[src/rtl/block_collider.sv]
// rtl/block_collider.sv - grid scanner testing balls/shots against block RAM cells
module block_collider #(
    parameter int BALL_NUM = 1,
    parameter int SHOT_NUM = 2,
    parameter int ROWS     = 48,
    parameter int COLS     = 32,
    parameter int BLK_W    = 20,
    parameter int BLK_H    = 10
) (
    input  logic                    clock,
    input  logic                    reset,
    input  logic                    scan_en,
    input  logic [BALL_NUM*10-1:0]  i_bx,
    input  logic [BALL_NUM*10-1:0]  i_by,
    input  logic [BALL_NUM-1:0]     b_active,
    input  logic [5:0]              b_radius,
    input  logic [SHOT_NUM*10-1:0]  i_sx,
    input  logic [SHOT_NUM*10-1:0]  i_sy,
    input  logic [SHOT_NUM-1:0]     s_active,
    input  logic [5:0]              s_radius,
    output logic [6:0]              row,
    output logic [6:0]              col,
    input  logic [3:0]              block,
    output logic                    wr_en,
    output logic [6:0]              wr_row,
    output logic [6:0]              wr_col,
    output logic [3:0]              wr_data,
    output logic                    ev_valid,
    input  logic                    ev_ready,
    output logic [BALL_NUM-1:0]     d_ball,
    output logic [SHOT_NUM-1:0]     d_shot,
    output logic [BALL_NUM-1:0]     bounce_x,
    output logic [BALL_NUM-1:0]     bounce_y,
    output logic                    destroy,
    output logic [9:0]              d_x,
    output logic [9:0]              d_y,
    output logic                    frame_done
);

    localparam logic [6:0] LAST_ROW = 7'(ROWS - 1);
    localparam logic [6:0] LAST_COL = 7'(COLS - 1);

    logic                s1_valid;
    logic                s1_fresh;
    logic [6:0]          s1_row;
    logic [6:0]          s1_col;
    logic [3:0]          blk_hold;
    logic [3:0]          cur_block;
    logic [10:0]         x0, x1, y0, y1;
    logic [BALL_NUM-1:0] b_hit, b_bnx, b_bny;
    logic [SHOT_NUM-1:0] s_hit;
    logic                any_hit, stall, capture, advance;

    function automatic logic overlap(input logic [10:0] cx, input logic [10:0] cy,
                                     input logic [10:0] r,
                                     input logic [10:0] lx0, input logic [10:0] lx1,
                                     input logic [10:0] ly0, input logic [10:0] ly1);
        return (cx + r >= lx0) && (cx <= lx1 + r) && (cy + r >= ly0) && (cy <= ly1 + r);
    endfunction

    // Row/col move on while a stalled cell waits, so its RAM data is kept locally.
    assign cur_block = s1_fresh ? block : blk_hold;

    assign x0 = 11'(32'(s1_col) * BLK_W);
    assign x1 = x0 + 11'(BLK_W - 1);
    assign y0 = 11'(32'(s1_row) * BLK_H);
    assign y1 = y0 + 11'(BLK_H - 1);

    always_comb begin
        logic [10:0] cx, cy;
        logic        in_x, in_y;
        b_hit = '0;
        b_bnx = '0;
        b_bny = '0;
        s_hit = '0;
        cx    = '0;
        cy    = '0;
        in_x  = 1'b0;
        in_y  = 1'b0;
        for (int i = 0; i < BALL_NUM; i++) begin
            cx       = {1'b0, i_bx[10*i +: 10]};
            cy       = {1'b0, i_by[10*i +: 10]};
            in_x     = (cx >= x0) && (cx <= x1);
            in_y     = (cy >= y0) && (cy <= y1);
            b_hit[i] = b_active[i] && overlap(cx, cy, {5'b0, b_radius}, x0, x1, y0, y1);
            b_bny[i] = b_hit[i] && (in_x || !in_y);
            b_bnx[i] = b_hit[i] && !in_x;
        end
        for (int j = 0; j < SHOT_NUM; j++) begin
            cx       = {1'b0, i_sx[10*j +: 10]};
            cy       = {1'b0, i_sy[10*j +: 10]};
            s_hit[j] = s_active[j] && overlap(cx, cy, {5'b0, s_radius}, x0, x1, y0, y1);
        end
    end

    assign any_hit = s1_valid && (cur_block != 4'd0) && ((|b_hit) || (|s_hit));
    assign stall   = any_hit && ev_valid && !ev_ready;
    assign capture = any_hit && (!ev_valid || ev_ready);
    assign advance = scan_en && !stall;

    assign wr_en      = capture && (cur_block != 4'hF);
    assign wr_row     = wr_en ? s1_row : 7'd0;
    assign wr_col     = wr_en ? s1_col : 7'd0;
    assign wr_data    = wr_en ? cur_block - 4'd1 : 4'd0;
    assign frame_done = s1_valid && !stall && (s1_row == LAST_ROW) && (s1_col == LAST_COL);

    always_ff @(posedge clock or negedge reset) begin
        if (!reset) begin
            row      <= '0;
            col      <= '0;
            s1_valid <= 1'b0;
            s1_fresh <= 1'b0;
            s1_row   <= '0;
            s1_col   <= '0;
            blk_hold <= '0;
        end else begin
            blk_hold <= cur_block;
            s1_fresh <= advance;
            if (advance) begin
                s1_valid <= 1'b1;
                s1_row   <= row;
                s1_col   <= col;
                if (col == LAST_COL) begin
                    col <= '0;
                    row <= (row == LAST_ROW) ? 7'd0 : row + 7'd1;
                end else begin
                    col <= col + 7'd1;
                end
            end else if (!stall) begin
                s1_valid <= 1'b0;
            end
        end
    end

    always_ff @(posedge clock or negedge reset) begin
        if (!reset) begin
            ev_valid <= 1'b0;
            d_ball   <= '0;
            d_shot   <= '0;
            bounce_x <= '0;
            bounce_y <= '0;
            destroy  <= 1'b0;
            d_x      <= '0;
            d_y      <= '0;
        end else if (capture) begin
            ev_valid <= 1'b1;
            d_ball   <= b_hit;
            d_shot   <= s_hit;
            bounce_x <= b_bnx;
            bounce_y <= b_bny;
            destroy  <= (cur_block == 4'd1);
            d_x      <= 10'(x0 + 11'(BLK_W / 2));
            d_y      <= 10'(y0 + 11'(BLK_H / 2));
        end else if (ev_valid && ev_ready) begin
            ev_valid <= 1'b0;
        end
    end

endmodule
[config.mk]
export PLATFORM = ihp-sg13g2
export DESIGN_NAME = block_collider
export DESIGN_NICKNAME = d
export VERILOG_FILES = /design/src/rtl/block_collider.sv
export SDC_FILE = /design/constraint.sdc
export NUM_CORES = 1
export LEC_CHECK = 0
export BUFFER_PORTS_ARGS = -buffer_cell sg13g2_buf_2
export CORE_UTILIZATION = 49
export CTS_CLUSTER_DIAMETER = 100
export CTS_CLUSTER_SIZE = 7
export DETAILED_ROUTE_END_ITERATION = 7
export PLACE_DENSITY = 0.67
export SYNTH_ARGS = -nofsm -noshare
export SYNTH_HDL_FRONTEND = slang
export SYNTH_SLANG_ARGS = --single-unit
[constraint.sdc]
create_clock -name clock -period 4.24 [get_ports clock]
set_input_delay 0.848 -clock clock [delete_from_list [all_inputs] [get_ports clock]]
set_output_delay 0.848 -clock clock [all_outputs]
set_load 0.02 [all_outputs]
[ihp-sg13g2_excerpts/config.mk]
# From ihp-sg13g2/config.mk (excerpt)
# The design's config.mk overrides what is set with ?=.
export DONT_USE_CELLS += \
sg13g2_lgcp_1 \
sg13g2_sighold \
sg13g2_slgcp_1 \
sg13g2_dfrbp_2
export CORE_MARGIN ?= 17.5
export PLACE_DENSITY ?= 0.65
export MIN_ROUTING_LAYER    ?= Metal2
export MAX_ROUTING_LAYER    ?= Metal5
[ihp-sg13g2_excerpts/tech.lef]
# From ihp-sg13g2/lef/sg13g2_tech.lef (excerpt)
LAYER Metal2
  TYPE ROUTING ;
  DIRECTION VERTICAL ;
  PITCH 0.48 ;
  WIDTH 0.20 ;
END Metal2
LAYER Metal3
  TYPE ROUTING ;
  DIRECTION HORIZONTAL ;
  PITCH 0.42 ;
  WIDTH 0.20 ;
END Metal3
LAYER Metal4
  TYPE ROUTING ;
  DIRECTION VERTICAL ;
  PITCH 0.48 ;
  WIDTH 0.20 ;
END Metal4
LAYER Metal5
  TYPE ROUTING ;
  DIRECTION HORIZONTAL ;
  PITCH 0.42 ;
  WIDTH 0.20 ;
END Metal5
# From ihp-sg13g2/lef/sg13g2_stdcell.lef (excerpt)
SITE CoreSite
  CLASS CORE ;
  SIZE 0.48 BY 3.78 ;
END CoreSite
[ihp-sg13g2_excerpts/setRC.tcl]
# From ihp-sg13g2/setRC.tcl (excerpt)
# kohm/um and pF/um, for estimates until the routed wires are extracted.
set_layer_rc -layer Metal2 -resistance 2.53519E-03 -capacitance 1.69121E-04
set_layer_rc -layer Metal3 -resistance 1.54329E-03 -capacitance 1.82832E-04
set_layer_rc -layer Metal4 -resistance 6.31424E-04 -capacitance 1.66454E-04
set_layer_rc -layer Metal5 -resistance 6.84051E-04 -capacitance 8.57431E-05
set_wire_rc -signal -resistance 2.07259E-03 -capacitance 1.73072E-04
set_wire_rc -clock -resistance 2.48603E-03 -capacitance 1.44812E-04
[ihp-sg13g2_excerpts/cells.lib]
/* An excerpt, not the whole library; the values are those that the flow read. It holds, for a
   selection of cell families, the type with the most total area after synthesis (run 1). Some cells
   of the worst setup path after layout (run 1) are included. Delay tables are given for some arcs
   of that path. Of an arc's conditions, only those that set its delay on the path are kept. Other
   cells, attributes and tables are omitted. */
/* ihp-sg13g2/lib/sg13g2_stdcell_typ_1p20V_25C.lib */
library (sg13g2_stdcell_typ_1p20V_25C) {
  delay_model : table_lookup;
  capacitive_load_unit (1,pf);
  leakage_power_unit : "1pW";
  time_unit : "1ns";
  voltage_unit : "1V";
  input_threshold_pct_fall : 50;
  input_threshold_pct_rise : 50;
  nom_temperature : 25;
  nom_voltage : 1.2;
  output_threshold_pct_fall : 50;
  output_threshold_pct_rise : 50;
  slew_lower_threshold_pct_fall : 20;
  slew_lower_threshold_pct_rise : 20;
  slew_upper_threshold_pct_fall : 80;
  slew_upper_threshold_pct_rise : 80;
  operating_conditions (sg13g2_stdcell_typ_1p20V_25C) {
    process : 1;
    temperature : 25;
    voltage : 1.2;
  }
  lu_table_template (TIMING_DELAY_7x7ds1) {
    variable_1 : input_net_transition;
    variable_2 : total_output_net_capacitance;
  }
  cell (sg13g2_a21oi_2) {
    area : 14.5152;
    pin (Y) {
      direction : "output";
      function : "!((A1*A2)+B1)";
      timing () {
        related_pin : "A2";
        timing_sense : negative_unate;
        timing_type : combinational;
        cell_fall (TIMING_DELAY_7x7ds1) {
          index_1 ("0.0186, 0.0966, 0.174, 0.3294, 0.6408, 1.263, 2.5074");
          index_2 ("0.001, 0.0468, 0.078, 0.1296, 0.216, 0.36, 0.6");
          values ( \
            "0.0407251, 0.137925, 0.202065, 0.307787, 0.48467, 0.778815, 1.269", \
            "0.0687005, 0.175312, 0.239961, 0.345859, 0.522582, 0.817359, 1.30722", \
            "0.0866366, 0.20758, 0.274904, 0.381935, 0.558917, 0.853367, 1.34405", \
            "0.11129, 0.26087, 0.336004, 0.449969, 0.630277, 0.925324, 1.41572", \
            "0.144108, 0.344108, 0.436008, 0.566609, 0.763178, 1.06845, 1.56157", \
            "0.187736, 0.467709, 0.587161, 0.751876, 0.984449, 1.32542, 1.84446", \
            "0.247789, 0.635837, 0.80511, 1.02643, 1.32488, 1.7403, 2.3329" \
          );
        }
      }
    }
    pin (A1) {
      direction : "input";
      capacitance : 0.00581304;
    }
    pin (A2) {
      direction : "input";
      capacitance : 0.00608028;
    }
    pin (B1) {
      direction : "input";
      capacitance : 0.00564011;
    }
  }
  cell (sg13g2_dfrbpq_1) {
    area : 48.9888;
    cell_leakage_power : 510.516;
    pin (Q) {
      direction : "output";
      function : "IQ";
    }
    pin (CLK) {
      direction : "input";
      capacitance : 0.00276968;
    }
    pin (D) {
      direction : "input";
      capacitance : 0.00141962;
    }
    pin (RESET_B) {
      direction : "input";
      capacitance : 0.00508666;
    }
    ff (IQ,IQN) {
      clear : "RESET_B'";
      clocked_on : "CLK";
      next_state : "D";
    }
  }
  cell (sg13g2_nand3b_1) {
    area : 12.7008;
    pin (Y) {
      direction : "output";
      function : "!(!A_N*B*C)";
      timing () {
        related_pin : "A_N";
        timing_sense : positive_unate;
        timing_type : combinational;
        cell_fall (TIMING_DELAY_7x7ds1) {
          index_1 ("0.0186, 0.0966, 0.174, 0.3294, 0.6408, 1.263, 2.5074");
          index_2 ("0.001, 0.0234, 0.039, 0.0648, 0.108, 0.18, 0.3");
          values ( \
            "0.0761481, 0.214057, 0.307378, 0.461502, 0.71923, 1.14883, 1.86472", \
            "0.107709, 0.245637, 0.339225, 0.493611, 0.751407, 1.18122, 1.89755", \
            "0.127132, 0.265134, 0.35891, 0.513288, 0.772956, 1.2013, 1.91731", \
            "0.155041, 0.292877, 0.386609, 0.541097, 0.799201, 1.22905, 1.94541", \
            "0.192686, 0.330485, 0.424028, 0.578499, 0.836764, 1.26663, 1.98261", \
            "0.239366, 0.381156, 0.473999, 0.627672, 0.88559, 1.31557, 2.03175", \
            "0.293573, 0.447047, 0.540555, 0.693723, 0.950757, 1.38022, 2.09688" \
          );
        }
      }
    }
    pin (A_N) {
      direction : "input";
      capacitance : 0.00222256;
    }
    pin (B) {
      direction : "input";
      capacitance : 0.00297309;
    }
    pin (C) {
      direction : "input";
      capacitance : 0.00298984;
    }
  }
  cell (sg13g2_o21ai_1) {
    area : 9.072;
    cell_leakage_power : 126.64;
    pin (Y) {
      direction : "output";
      function : "!((A1+A2)*B1)";
    }
    pin (A1) {
      direction : "input";
      capacitance : 0.00337155;
    }
    pin (A2) {
      direction : "input";
      capacitance : 0.0033406;
    }
    pin (B1) {
      direction : "input";
      capacitance : 0.00320963;
    }
  }
  cell (sg13g2_xnor2_1) {
    area : 14.5152;
    cell_leakage_power : 194.767;
    pin (Y) {
      direction : "output";
      function : "!(A^B)";
      timing () {
        related_pin : "A";
        timing_sense : positive_unate;
        timing_type : combinational;
        when : "B";
        cell_fall (TIMING_DELAY_7x7ds1) {
          index_1 ("0.0186, 0.0966, 0.174, 0.3294, 0.6408, 1.263, 2.5074");
          index_2 ("0.001, 0.0234, 0.039, 0.0648, 0.108, 0.18, 0.3");
          values ( \
            "0.071193, 0.16795, 0.232227, 0.338121, 0.51493, 0.809684, 1.30039", \
            "0.106734, 0.203694, 0.26812, 0.374088, 0.551458, 0.84564, 1.33683", \
            "0.130174, 0.227612, 0.291968, 0.397946, 0.575111, 0.869976, 1.36067", \
            "0.163839, 0.262362, 0.326809, 0.43271, 0.609731, 0.904456, 1.39557", \
            "0.210486, 0.31224, 0.376005, 0.482153, 0.658833, 0.953468, 1.44452", \
            "0.269102, 0.378545, 0.442499, 0.54727, 0.723865, 1.01858, 1.50942", \
            "0.341313, 0.465667, 0.529794, 0.635591, 0.811128, 1.10565, 1.59615" \
          );
        }
      }
    }
    pin (A) {
      direction : "input";
      capacitance : 0.00562179;
    }
    pin (B) {
      direction : "input";
      capacitance : 0.00508831;
    }
  }
}
# After elaboration in Yosys (flattened, before gate mapping)
# Index checks and enable logic that the tools add are counted.
# op_classes
add_sub_neg,17
multipliers,2
order_cmp,16
n_eq_ne,7
mux,10
reduce_logical,39
# op_table
cell,count
10-bit by 11-bit <= comparator with 1-bit output,8
10-bit by 6-bit adder with 11-bit output,6
11-bit greater-or-equal comparator,6
11-bit by 6-bit adder with 11-bit output,4
7-bit two-way mux,4
1-bit logical AND,27
10-bit by 11-bit greater-or-equal comparator with 1-bit output,2
7-bit by 1-bit adder with 7-bit output (second input constant),2
7-bit by 5-bit == test with 1-bit output (second input constant),2
7-bit by 6-bit == test with 1-bit output (second input constant),2
11-bit by 4-bit adder with 11-bit output (second input constant),1
11-bit by 5-bit adder with 11-bit output (second input constant),1
10-bit by 3-bit adder with 10-bit output (second input constant),1
10-bit by 4-bit adder with 10-bit output (second input constant),1
7-bit by 3-bit multiplier with 10-bit output (second input constant),1
7-bit by 3-bit multiplier with 9-bit output (second input constant),1
4-bit two-way mux,2
1-bit logical NOT,5
4-bit by 1-bit == test with 1-bit output (second input constant),1
1-bit two-way mux,4
4-bit inequality test (second input constant),1
4-bit nonzero test,1
4-bit by 1-bit subtractor with 4-bit output (second input constant),1
1-bit logical OR,3
4 further kinds,4
# totals
regBits,61
input_bits,83
output_inout_bits,61
wordCells,106

# Depth between registers and ports, before layout
# Gate-level depths: netlist (run 1).
# logic_depth
ltp_word,17
depth_mapped,24
depth_no_buf,14

# Worst setup path after synthesis (run 1)
# OpenSTA, ideal clock, no wires.
# synth_timing
path_type,input port to output port
startpoint,in s_radius[0]
endpoint,out wr_data[2]
arrival_time_ps,3059
t_required_ps,3392
setup_slack_ps,333
path_stages,21
n_path_buf,7
path_cell_list,buf_8 > nor2_1 > buf_4 > o21ai_1 > a21oi_1 > or2_1 > buf_1 > a21o_1 > buf_2 > or4_1 > buf_2 > o21ai_1 > and3_1 > and4_1 > and4_1 > and2_1 > buf_8 > nor3_2 > nand2b_1 > buf_4 > nor4_1
# synth_between
elab_chain_len,12
elab_cells_between_ends,28
cone_classes,6 x add/sub; 8 x order compare; 1 x mux; 13 x reduce/logical
# synth_rtl
element,line_no,text
from (decl),20,"input logic [5:0] s_radius,"
11-bit by 6-bit adder with 11-bit output or 10-bit by 6-bit adder with 11-bit output (tied branches),58,return (cx + r >= lx0) && (cx <= lx1 + r) && (cy + r >= ly0) && (cy <= ly1 + r);
10-bit by 11-bit <= comparator with 1-bit output or 11-bit greater-or-equal comparator (tied branches),58,
1-bit logical AND (3 in series),58,
1-bit logical AND,92,"s_hit[j] = s_active[j] && overlap(cx, cy, {5'b0, s_radius}, x0, x1, y0, y1);"
2-bit OR reduction *,96,assign any_hit = s1_valid && (cur_block != 4'd0) && ((|b_hit) || (|s_hit));
1-bit logical OR *,96,
1-bit logical AND *,96,
1-bit logical AND *,98,assign capture = any_hit && (!ev_valid || ev_ready);
1-bit logical AND *,101,assign wr_en = capture && (cur_block != 4'hF);
4-bit two-way mux *,104,assign wr_data = wr_en ? cur_block - 4'd1 : 4'd0;
to (decl),27,"output logic [3:0] wr_data,"
# Every way passes the cells marked *; elsewhere a longest branch is shown, timed or not.

# Worst setup path after layout (run 1)
# layout_timing
startpoint,in s_radius[0]
endpoint,out wr_col[4]
# layout_between
elab_chain_len,12
elab_cells_between_ends,28
cone_classes,6 x add/sub; 8 x order compare; 1 x mux; 13 x reduce/logical
# layout_rtl
element,line_no,text
11-bit by 6-bit adder with 11-bit output or 10-bit by 6-bit adder with 11-bit output (tied branches),58,
10-bit by 11-bit <= comparator with 1-bit output or 11-bit greater-or-equal comparator (tied branches),58,
1-bit logical AND (3 in series),58,
1-bit logical AND,92,
2-bit OR reduction *,96,
1-bit logical OR *,96,
1-bit logical AND *,96,
1-bit logical AND *,98,
1-bit logical AND *,101,
7-bit two-way mux *,103,assign wr_col = wr_en ? s1_col : 7'd0;
to (decl),26,"output logic [6:0] wr_col,"
# Marks and branches as above.

# The excerpt's cells in the synthesized netlist (run 1)
# synth_cells_by_type
cell,count,total_area_um2
dfrbpq_1,59,2890.3
o21ai_1,210,1905.1
xnor2_1,107,1553.1
a21oi_2,13,188.7
nand3b_1,7,88.9
other types (36),1407,14498.8
total,1803,21124.9

# Worst setup path after layout (run 1), arc by arc
# With extracted wires. A load is pins plus wire; the timer also models wire resistance, so a delay can differ from the table's value at that load.
# layout_launch
path_type,input port to output port
port_arrival_ns,0.8480
# layout_path_arcs
cell,arc,edge_in_out,input_wire_delay_ns,in_slew_ns,load_pF,cell_delay_ns,t_out_ns
buf_8,A -> X,fall -> fall,0.0001,0.0002,0.0479,0.0704,0.9186
buf_8,A -> X,fall -> fall,0.0005,0.0316,0.0170,0.0749,0.9939
o21ai_1,A1 -> Y,fall -> rise,0.0000,0.0222,0.0100,0.1314,1.1254
a221oi_1,B2 -> Y,rise -> fall,0.0001,0.1313,0.0100,0.1322,1.2577
o21ai_1,A2 -> Y,fall -> rise,0.0002,0.1166,0.0035,0.1118,1.3697
buf_2,A -> X,rise -> rise,0.0000,0.0838,0.0269,0.1273,1.4971
nor3_2,B -> Y,rise -> fall,0.0005,0.0656,0.0121,0.0579,1.5555
or3_1,B -> X,fall -> fall,0.0002,0.0553,0.0265,0.2238,1.7795
xnor2_1,A -> Y,fall -> fall,0.0002,0.1017,0.0136,0.1629,1.9426
buf_2,A -> X,fall -> fall,0.0002,0.1170,0.0127,0.1198,2.0626
nand2_1,B -> Y,fall -> rise,0.0001,0.0346,0.0071,0.0502,2.1129
a21oi_2,A2 -> Y,rise -> fall,0.0001,0.0461,0.0214,0.0952,2.2081
a221oi_1,A2 -> Y,fall -> rise,0.0005,0.0872,0.0049,0.1801,2.3888
and4_1,A -> X,rise -> rise,0.0001,0.1291,0.0124,0.1967,2.5855
and2_2,B -> X,rise -> rise,0.0002,0.0740,0.0166,0.1368,2.7225
nor3_2,A -> Y,rise -> fall,0.0004,0.0523,0.0114,0.0535,2.7764
nand3b_1,A_N -> Y,fall -> fall,0.0001,0.0383,0.0052,0.1102,2.8866
buf_4,A -> X,fall -> fall,0.0000,0.0804,0.0309,0.1129,2.9996
buf_8,A -> X,fall -> fall,0.0004,0.0386,0.0535,0.0902,3.0902
nor2_1,B -> Y,fall -> rise,0.0015,0.0351,0.0057,0.0685,3.1602
buf_2,A -> X,rise -> rise,0.0001,0.0713,0.0243,0.1172,3.2776
# layout_capture
arrival_time_ns,3.2779
t_required_ns,3.3920
setup_slack_ns,0.1141

==> metrics.txt, run 1 <==
Layout Skew=slightly above 7 ps; Initial DRC Count=1280; Core ar.=42300 um2; global routing usage on Metal2=29.8%; largest net degree at the start of global routing=17; number of synthesized register bits=59; H-tree levels=4; final wirelength=54.5 mm; DRT Pass-1 Iters=5; hold buffers post-CTS=0; Switching Fraction=49.2%; Flop pwr share=between 15 and 20%; DIE AREA=58900 um2; clock share of power=10.6%; synth cell count leaders=o21ai_1 (210), nor2_1 (147), nand2_1 (146); clk slew on worst S/H paths=30 ps; Max Cap Violations=0; Final Total Pwr=7.37 mW; Slew @ Worst Pin=393 ps; Final Cycle Share=97.3%; Netlist Area Pre-Place=roughly 21000 um2; Synth Warn #=1; Residual DRC=0; # rows=54; CTS tree=done; antenna violations before repair=0; Max Buffers Root-to-Sink=2; total global-route track usage=11.9%; Die W=approximately 240 um; clk sinks=59; first-pass GRT wire length=82.9 mm; GR Overflow Total=0; status=complete, but fails checks; Initial Util=49.9%; WL/cell=27.4 um; DR vias=13.4k; sequential share of the synthesized area=13.7%; Detail Route Antenna Nets=0; HPWL Detailed=45.1 mm; Metal3 Usage GRT=18.4%; TritonCTS buffer count=17; WP data required=3390 ps; Cells after Synth=1803; Buffers on Ports=~140; Internal Pwr Total=3.74 mW; I/O pins=between 100 and 150; Pins Over Slew Limit=0; VDD IR max=12000 uV; ANT cells=0; Syn Area/Cell=11.7 um2; count leader, synth=o21ai_1; Net count, final=2064; WS Path Type=in -> out; top cell type's share of synthesized area=13.7%; Area Overhead vs Synth=6.99%; routed vias/inst=6.78; top fanout value on the critical path=8; Max Clk Rate=0.242 GHz; pwr/cell area=roughly 330 nW/um2; routability congestion estimate=about 0.52; tap cells=0; RSZ-0062 raised after global routing=yes; endpoints failing hold=0; Metal4 usage=0.274%; worst skew pair latency=290 ps; Comb pwr share=~73%; placed insts=1895; failing checks=fanout limit; Hold WC Path Type=reg -> reg; final hold slack=between 200 and 300 ps; crit path time final=4130 ps; Lkg Pwr=1350 nW; share of cells above drive strength 1=14.9%; Crit. End Element=output pin; max-fanout violation count=1; Synth area leader=dfrbpq_1; DIE HEIGHT=243 um; Rel. slew slack=84.3%; P_sw=3.62 mW; Root Driver=buf_8; Data arrival, critical path=3280 ps; distinct cell type count after synthesis=41; syn_nets=~1.9k; ys flop type=dfrbpq_1; Area contributors post-synth=dfrbpq_1 (14%), o21ai_1 (9.0%), xnor2_1 (7.4%); Final Setup Violations=0; final core occ=53.4%; vias in the first global route=between 10k and 15k; crit path launch type=primary input; Top Usage Layer GRT=Metal2; Finished Layout Cells=1984
[cells by family after synthesis]
logic type / share of synthesized area, %
XOR/XNOR: 9.76
flip-flops: 13.7
AO/OA/AOI/OAI: 25.9
multiplexers: 3.18
other: 0.0344
buffers and inverters: 17.0
AND/OR/NAND/NOR: 30.4
[state kept, by name, indices dropped and copies added (netlist names), 2 cells and up]
register / count
blk_hold: 4
col: 7
d_shot: 2
d_x: 8
d_y: 10
row: 7
s1_col: 7
s1_row: 7
[layer usage]
metal / share of wire [%] / routed length, um / up-vias
Metal5: 0.33 / 178 / -
Metal4: 7.3 / 4000 / 15
Metal3: 43 / 23400 / 652
Metal2: 49 / 26900 / 6168
Metal1: - / - / 6607
[power by group through the flow]
stage	registers, mW	clock network [mW]	logic, mW
after floorplan	1.20	0	4.23
after global placement	1.18	0	4.91
after detailed placement	1.18	0	5.00
after CTS	1.17	0.792	5.06
after global routing	1.20	0.821	5.89
final	1.17	0.783	5.41
[path summary, 6_finish.rpt]
check                            start        end  slack (ps)  cells after the start
max                        s_radius[0]  wr_col[4]         110                     21
min                             d_x[9]     d_x[9]         300                      2
max reg2reg                  s1_col[2]  s1_col[4]         830                     17
min reg2reg                     d_x[9]     d_x[9]         300                      2
max in group asynchronous        reset   bounce_y        2910                      3
min in group asynchronous        reset     d_x[9]         780                      1
[cell type report]
type	instances	area, um2
flip-flops and latches	59	2890
clock inverters	5	27.2
tie cells	1	7.26
fillers	2561	19700
multi-input cells	1407	14800
clock buffers	17	749
inverters	91	510
repair buffers	404	3630
[critical path, cell delays in order]
cell      delay [ps]
buf_8             70
buf_8             70
o21ai_1          130
a221oi_1         130
o21ai_1          110
buf_2            130
nor3_2            60
or3_1            220
xnor2_1          160
buf_2            120
nand2_1           50
a21oi_2          100
a221oi_1         180
and4_1           200
and2_2           140
nor3_2            50
nand3b_1         110
buf_4            110
buf_8             90
nor2_1            70
buf_2            120
[cell usage in the layout, fill, tap and decap left out, types with 40 or more instances in the layout]
cell      Yosys  final
o21ai_1     210    210
buf_1       108    209
buf_2        50    163
nand2_1     146    145
nor2_1      147    141
a21oi_1     123    118
xnor2_1     107    107
inv_1        84     88
a221oi_1     70     70
nand3_1      66     66
dfrbpq_1     59     59
a22oi_1      51     51
a21o_1       53     48
nor3_1       50     47
and2_1       45     45
nand2b_1     43     42
or2_1        41     40
[per-stage QoR]
stage	cell area [um2]	worst slack [ps]	setup TNS [ps]
after floorplan	21100	333	0
after global placement	20800	9.28	0
after detailed placement	20900	-156	-2320
after CTS	21700	16.6	0
after global routing	22600	-61.9	-875
final	22600	114	0
[timing repair]
action / CTS / global route
setup endpoints to repair: 20 / 20
pin swaps: 5 / 83
gates resized for setup: 8 / 67
endpoints found under the hold margin: 0 / 0
setup buffers: 6 / 61
(Power assumes the default switching activity.)
==> run 2: changes to the inputs <==
- REMOVE_ABC_BUFFERS: unset -> 1
==> metrics.txt, run 2 (same netlist as run 1, synthesis figures left out) <==
worst skew pair latency=290 ps; CTS tree=done; Pins Over Slew Limit=0; final wirelength=52.9 mm; Most flops, register=d_y; CP Capture Point=frame_done; top flop regs=d_y: 10 flops, d_x: 8 flops; DIE AREA=approximately 59000 um2; Area Overhead vs Synth=5.79%; Max Cap Violations=0; FF+latch area=2890 um2; failing checks=fanout limit; top fanout value on the critical path=8; routability congestion estimate=0.562; tap cells=0; Final Cycle Share=96.8%; Final Total Pwr=between 7 and 8 mW; clk sinks=59; DIE HEIGHT=243 um; FF-to-FF Start=s1_col[0]; vias in the first global route=12.3k; Detail Route Antenna Nets=0; Worst Reg-to-Reg Cells=18; Initial DRC Count=1003; routed vias/inst=6.62; TritonCTS buffer count=17; Die W=243 um; DRT Pass-1 Iters=7; status=complete, but fails checks; H-tree levels=4; share of cells above drive strength 1=15.3%; CP cell instances=buf_8 > buf_8 > nand3_1 > a21oi_2 > a221oi_1 > o21ai_1 > buf_1 > nand3_1 > xnor2_1 > a221oi_1 > nand4_1 > a21o_1 > and4_1 > and2_2 > nor3_2 > nor2_1 > nor4_2 > buf_2 > buf_2; ANT cells=0; Root Driver=buf_8; # rows=54; setup TNS=0 ps; first-pass GRT wire length=80.2 mm; Initial Util=49.9%; HPWL Detailed=44.2 mm; Residual DRC=0; WP data required=3390 ps; R2R setup slack=850 ps; Net count, final=around 2.0k; Data arrival, critical path=3260 ps; largest net degree at the start of global routing=17; DR vias=13.0k; Crit. End Element=output pin; WL/cell=~27 um; Final Setup Violations=0; max-fanout violation count=1; total global-route track usage=11.5%; clk slew on worst S/H paths=30 ps; GR Overflow Total=0; max FFs per register=10; Slowest Stage Delay on Critical Path=190 ps; Max Clk Rate=between 0.2 and 0.25 GHz; slowest CP cell=o21ai_1; antenna violations before repair=0; hold buffers post-CTS=0; endpoints failing hold=0; Layout Skew=10.6 ps; Max Buffers Root-to-Sink=2; Buffers on Ports=roughly 140; I/O pins=144; Rel. slew slack=83.5%; filler instances=~2.6k; Core ar.=between 40000 and 50000 um2; Lkg Pwr=between 1000 and 1500 nW; crit path time final=4100 ps; Critical Path Source=s_radius[0]; VDD IR max=between 9000 and 10000 uV; Slew @ Worst Pin=414 ps; Hold WC Path Type=reg -> reg; pwr/cell area=324 nW/um2; commonest non-fill, non-tap cell in the layout=o21ai_1; Multi-input gate area=14800 um2; reg-to-reg endpoint=s1_row[0]; crit path launch type=primary input; WS Path Type=in -> out; commonest cells after routing, fill and taps aside=o21ai_1 (210), buf_1 (188), buf_2 (179)
==> run 2: worst min-delay path by stage <==
stage	slack, ps	endpoint	cells after the start	start
after floorplan	310	ev_valid	2	s1_valid
after global placement	290	destroy	2	destroy
after detailed placement	300	d_ball	2	d_ball
after CTS	310	d_ball	2	d_ball
after global routing	330	d_ball	2	d_ball
final	300	d_ball	2	d_ball
==> run 2: layout make-up <==
type	count	area share (%)
Multi-Input combinational cell	1407	66.1
Sequential cell	59	12.9
Inverter	91	2.27
Clock buffer	17	3.35
Tie cell	1	0.0325
Timing Repair Buffer	386	15.2
Clock inverter	5	0.122
==> run 2: critical path, delay by kind of cell <==
family | cells | cell delay, ps
buffers and inverters | 5 | 500
XOR/XNOR | 1 | 140
AND/OR/NAND/NOR | 8 | 990
AO/OA/AOI/OAI | 5 | 790
==> run 2: where the power goes <==
group | internal (mW) | switching (mW)
clock | 0.566 | 0.207
sequential | 1.05 | 0.143
combinational | 2.06 | 3.21
total | 3.68 | 3.56
==> run 2: what timing repair did <==
item                       4_1_cts  5_1_grt
setup endpoints to repair       16       20
setup buffers                    8       39
gates resized for setup          2       61
pin swaps                        4       66
==> run 2: stage by stage <==
step	worst slack (ps)	instance area [um2]	hold slack, ps	cells	utilization, %
after CTS	8.66	21700	307	1927	51.4
after floorplan	222	18000	313	1558	-
after detailed placement	-75.7	20900	301	1897	49.4
final	135	22300	305	1966	52.8
after global routing	-27.1	22300	326	1966	52.8
after global placement	24.7	20900	295	1897	49.4
==> run 2: per-layer routing <==
layer	vias to the layer above	GRT usage, %	routed length, um
Metal1	6556	-	-
Metal2	5953	27.4	26100
Metal3	497	18.8	23900
Metal4	5	0.518	2870
Metal5	-	0.0654	41
==> run 3: changes to the inputs <==
- CORE_MARGIN: unset -> 18
- CORE_UTILIZATION: 49 -> 30
- MAX_ROUTING_LAYER: unset -> Metal4
- PLACE_DENSITY: 0.67 -> 0.45
==> metrics.txt, run 3 (same netlist as run 1, synthesis figures left out) <==
H-tree levels=4; pwr/cell area=327 nW/um2; RSZ-0062 raised after global routing=yes; vias in the first global route=12.9k; Top delay family on crit path=simple AND/OR/NAND/NOR gates; WP data required=between 3000 and 4000 ps; crit path launch type=primary input; Net count, final=about 2.1k; Metal2 Wirelength=30.8 mm; routed vias/inst=6.45; commonest non-fill, non-tap cell in the layout=buf_1; hold buffers post-CTS=0; endpoints failing hold=0; DIE AREA=roughly 91000 um2; max-fanout violation count=1; CP cell instances=buf_16 > buf_16 > o21ai_1 > a221oi_1 > o21ai_1 > buf_2 > nor3_2 > buf_2 > a221oi_1 > xnor2_1 > nand2b_1 > a21o_1 > and4_1 > and4_2 > and2_2 > nor3_2 > nand3b_1 > buf_4 > buf_8 > nor2_1 > buf_2; Final Cycle Share=97.7%; Initial Util=30.6%; Root Driver=buf_8; worst path bufs/invs=7; Area Overhead vs Synth=8.60%; worst skew pair latency=290 ps; Max Buffers Root-to-Sink=2; Slew @ Worst Pin=roughly 420 ps; Buffers on Ports=142; status=complete, but fails checks; DIE HEIGHT=301 um; slowest CP cell=and4_2; setup TNS=0 ps; Comb pwr share=73.6%; Lkg Pwr=2960 nW; failing checks=fanout limit; routed wl Metal3=between 20 and 30 mm; Final Setup Violations=0; final wirelength=60.9 mm; top flop regs=d_y: 10 flops, d_x: 8 flops; DR vias=~13k; HPWL Detailed=51.3 mm; commonest cells after routing, fill and taps aside=buf_1 (226), o21ai_1 (210), buf_2 (172); WS Path Type=in -> out; top fanout value on the critical path=8; clk slew on worst S/H paths=30 ps; filler instances=4837; reg-to-reg endpoint=s1_col[2]; Hold WC Path Type=reg -> reg; Residual DRC=0; Rel. slew slack=slightly above 80%; largest net degree at the start of global routing=17; Placement Setup Slack=-173 ps; ANT cells=0; Layout Skew=roughly 5.2 ps; tap cells=0; GR Overflow Total=0; DRT Pass-1 Iters=5; Die W=about 300 um; cell count along the critical path=21; WL Metal4=2.15 mm; Internal Pwr Total=3.79 mW; Max Cap Violations=0; I/O pins=144; Pins Over Slew Limit=0; antenna violations before repair=0; Flop pwr share=roughly 16%; Max Clk Rate=0.241 GHz; Core ar.=69100 um2; Worst Reg-to-Reg Cells=19; # rows=69; clock share of power=10.4%; clk sinks=just under 60; max FFs per register=10; Switching Fraction=about half; Initial DRC Count=703; R2R setup slack=780 ps; Crit. End Element=output pin; P_sw=about 3.7 mW; worst setup margin=98.2 ps; Most flops, register=d_y; VDD IR max=7270 uV; Slowest Stage Delay on Critical Path=between 200 and 250 ps; FF-to-FF Start=s1_row[1]; first-pass GRT wire length=90.7 mm; Data arrival, critical path=3290 ps; CP Capture Point=wr_col[0]; total global-route track usage=between 10% and 20%; Top cell by count, worst path=buf_2; CTS tree=done; crit path time final=just over 4000 ps; Detail Route Antenna Nets=0; WL/cell=a little over 30 um; Critical Path Source=s_radius[0]; Final Total Pwr=7.50 mW; routability congestion estimate=about 0.64; TritonCTS buffer count=17; share of cells above drive strength 1=16.1%
==> run 3: metrics by stage <==
step	util, %	hold WS, ps	cells	area [um2]
finish	33.2	301	2006	22900
global route	33.2	326	2006	22900
CTS	32.0	308	1959	22100
detailed placement	30.5	303	1919	21100
global placement	30.5	305	1919	21100
floorplan	-	313	1558	18000
==> run 3: final cells by class <==
class	instances	area [um2]	area share, %
multi-input cells	1407	14900	64.7
repair buffers	426	3900	17.0
flip-flops and latches	59	2890	12.6
clock buffers	17	749	3.27
inverters	91	517	2.25
clock inverters	5	27.2	0.119
tie cells	1	7.26	0.0316
==> run 3: timing repair <==
action / 4_1_cts / 5_1_grt
setup endpoints to repair: 20 / 20
setup buffers: 18 / 47
endpoints found under the hold margin: 0 / 0
gates cloned: 0 / 0
pin swaps: 24 / 84
gates resized for setup: 18 / 77
==> run 3: worst min-delay path by stage <==
stage	startpoint	slack (ps)	to	depth (start not counted)
4_1_cts	d_ball	310	d_ball	2
3_5_place_dp	d_ball	300	d_ball	2
3_3_place_gp	d_ball	310	d_ball	2
2_1_floorplan	s1_valid	310	ev_valid	2
5_1_grt	d_y[6]	330	d_y[6]	1
6_report	d_ball	300	d_ball	2
==> run 3: per-layer routing <==
layer	vias up	global-route usage (%)	part of all wire (%)
Metal1	6636	-	-
Metal2	5982	20.2	51
Metal3	315	14.4	46
Metal4	0	0.118	3.5
Metal5	-	-	0
==> run 3: power groups by stage <==
stage          Sequential [mW]  Combinational, mW  Clock [mW]
2_1_floorplan             1.36               3.30           0
3_3_place_gp              1.21               5.13           0
3_5_place_dp              1.21               5.16           0
4_1_cts                   1.20               5.23       0.785
5_1_grt                   1.23               6.09       0.813
6_report                  1.20               5.52       0.776
==> run 3: worst register-to-register path: cells and delay by family, from the launching register on <==
family,cells,stage delay (ps)
buffers and inverters,6,880
flip-flops,1,240
multiplexers,1,180
XOR/XNOR,1,170
AND/OR/NAND/NOR,7,1320
AO/OA/AOI/OAI,4,560
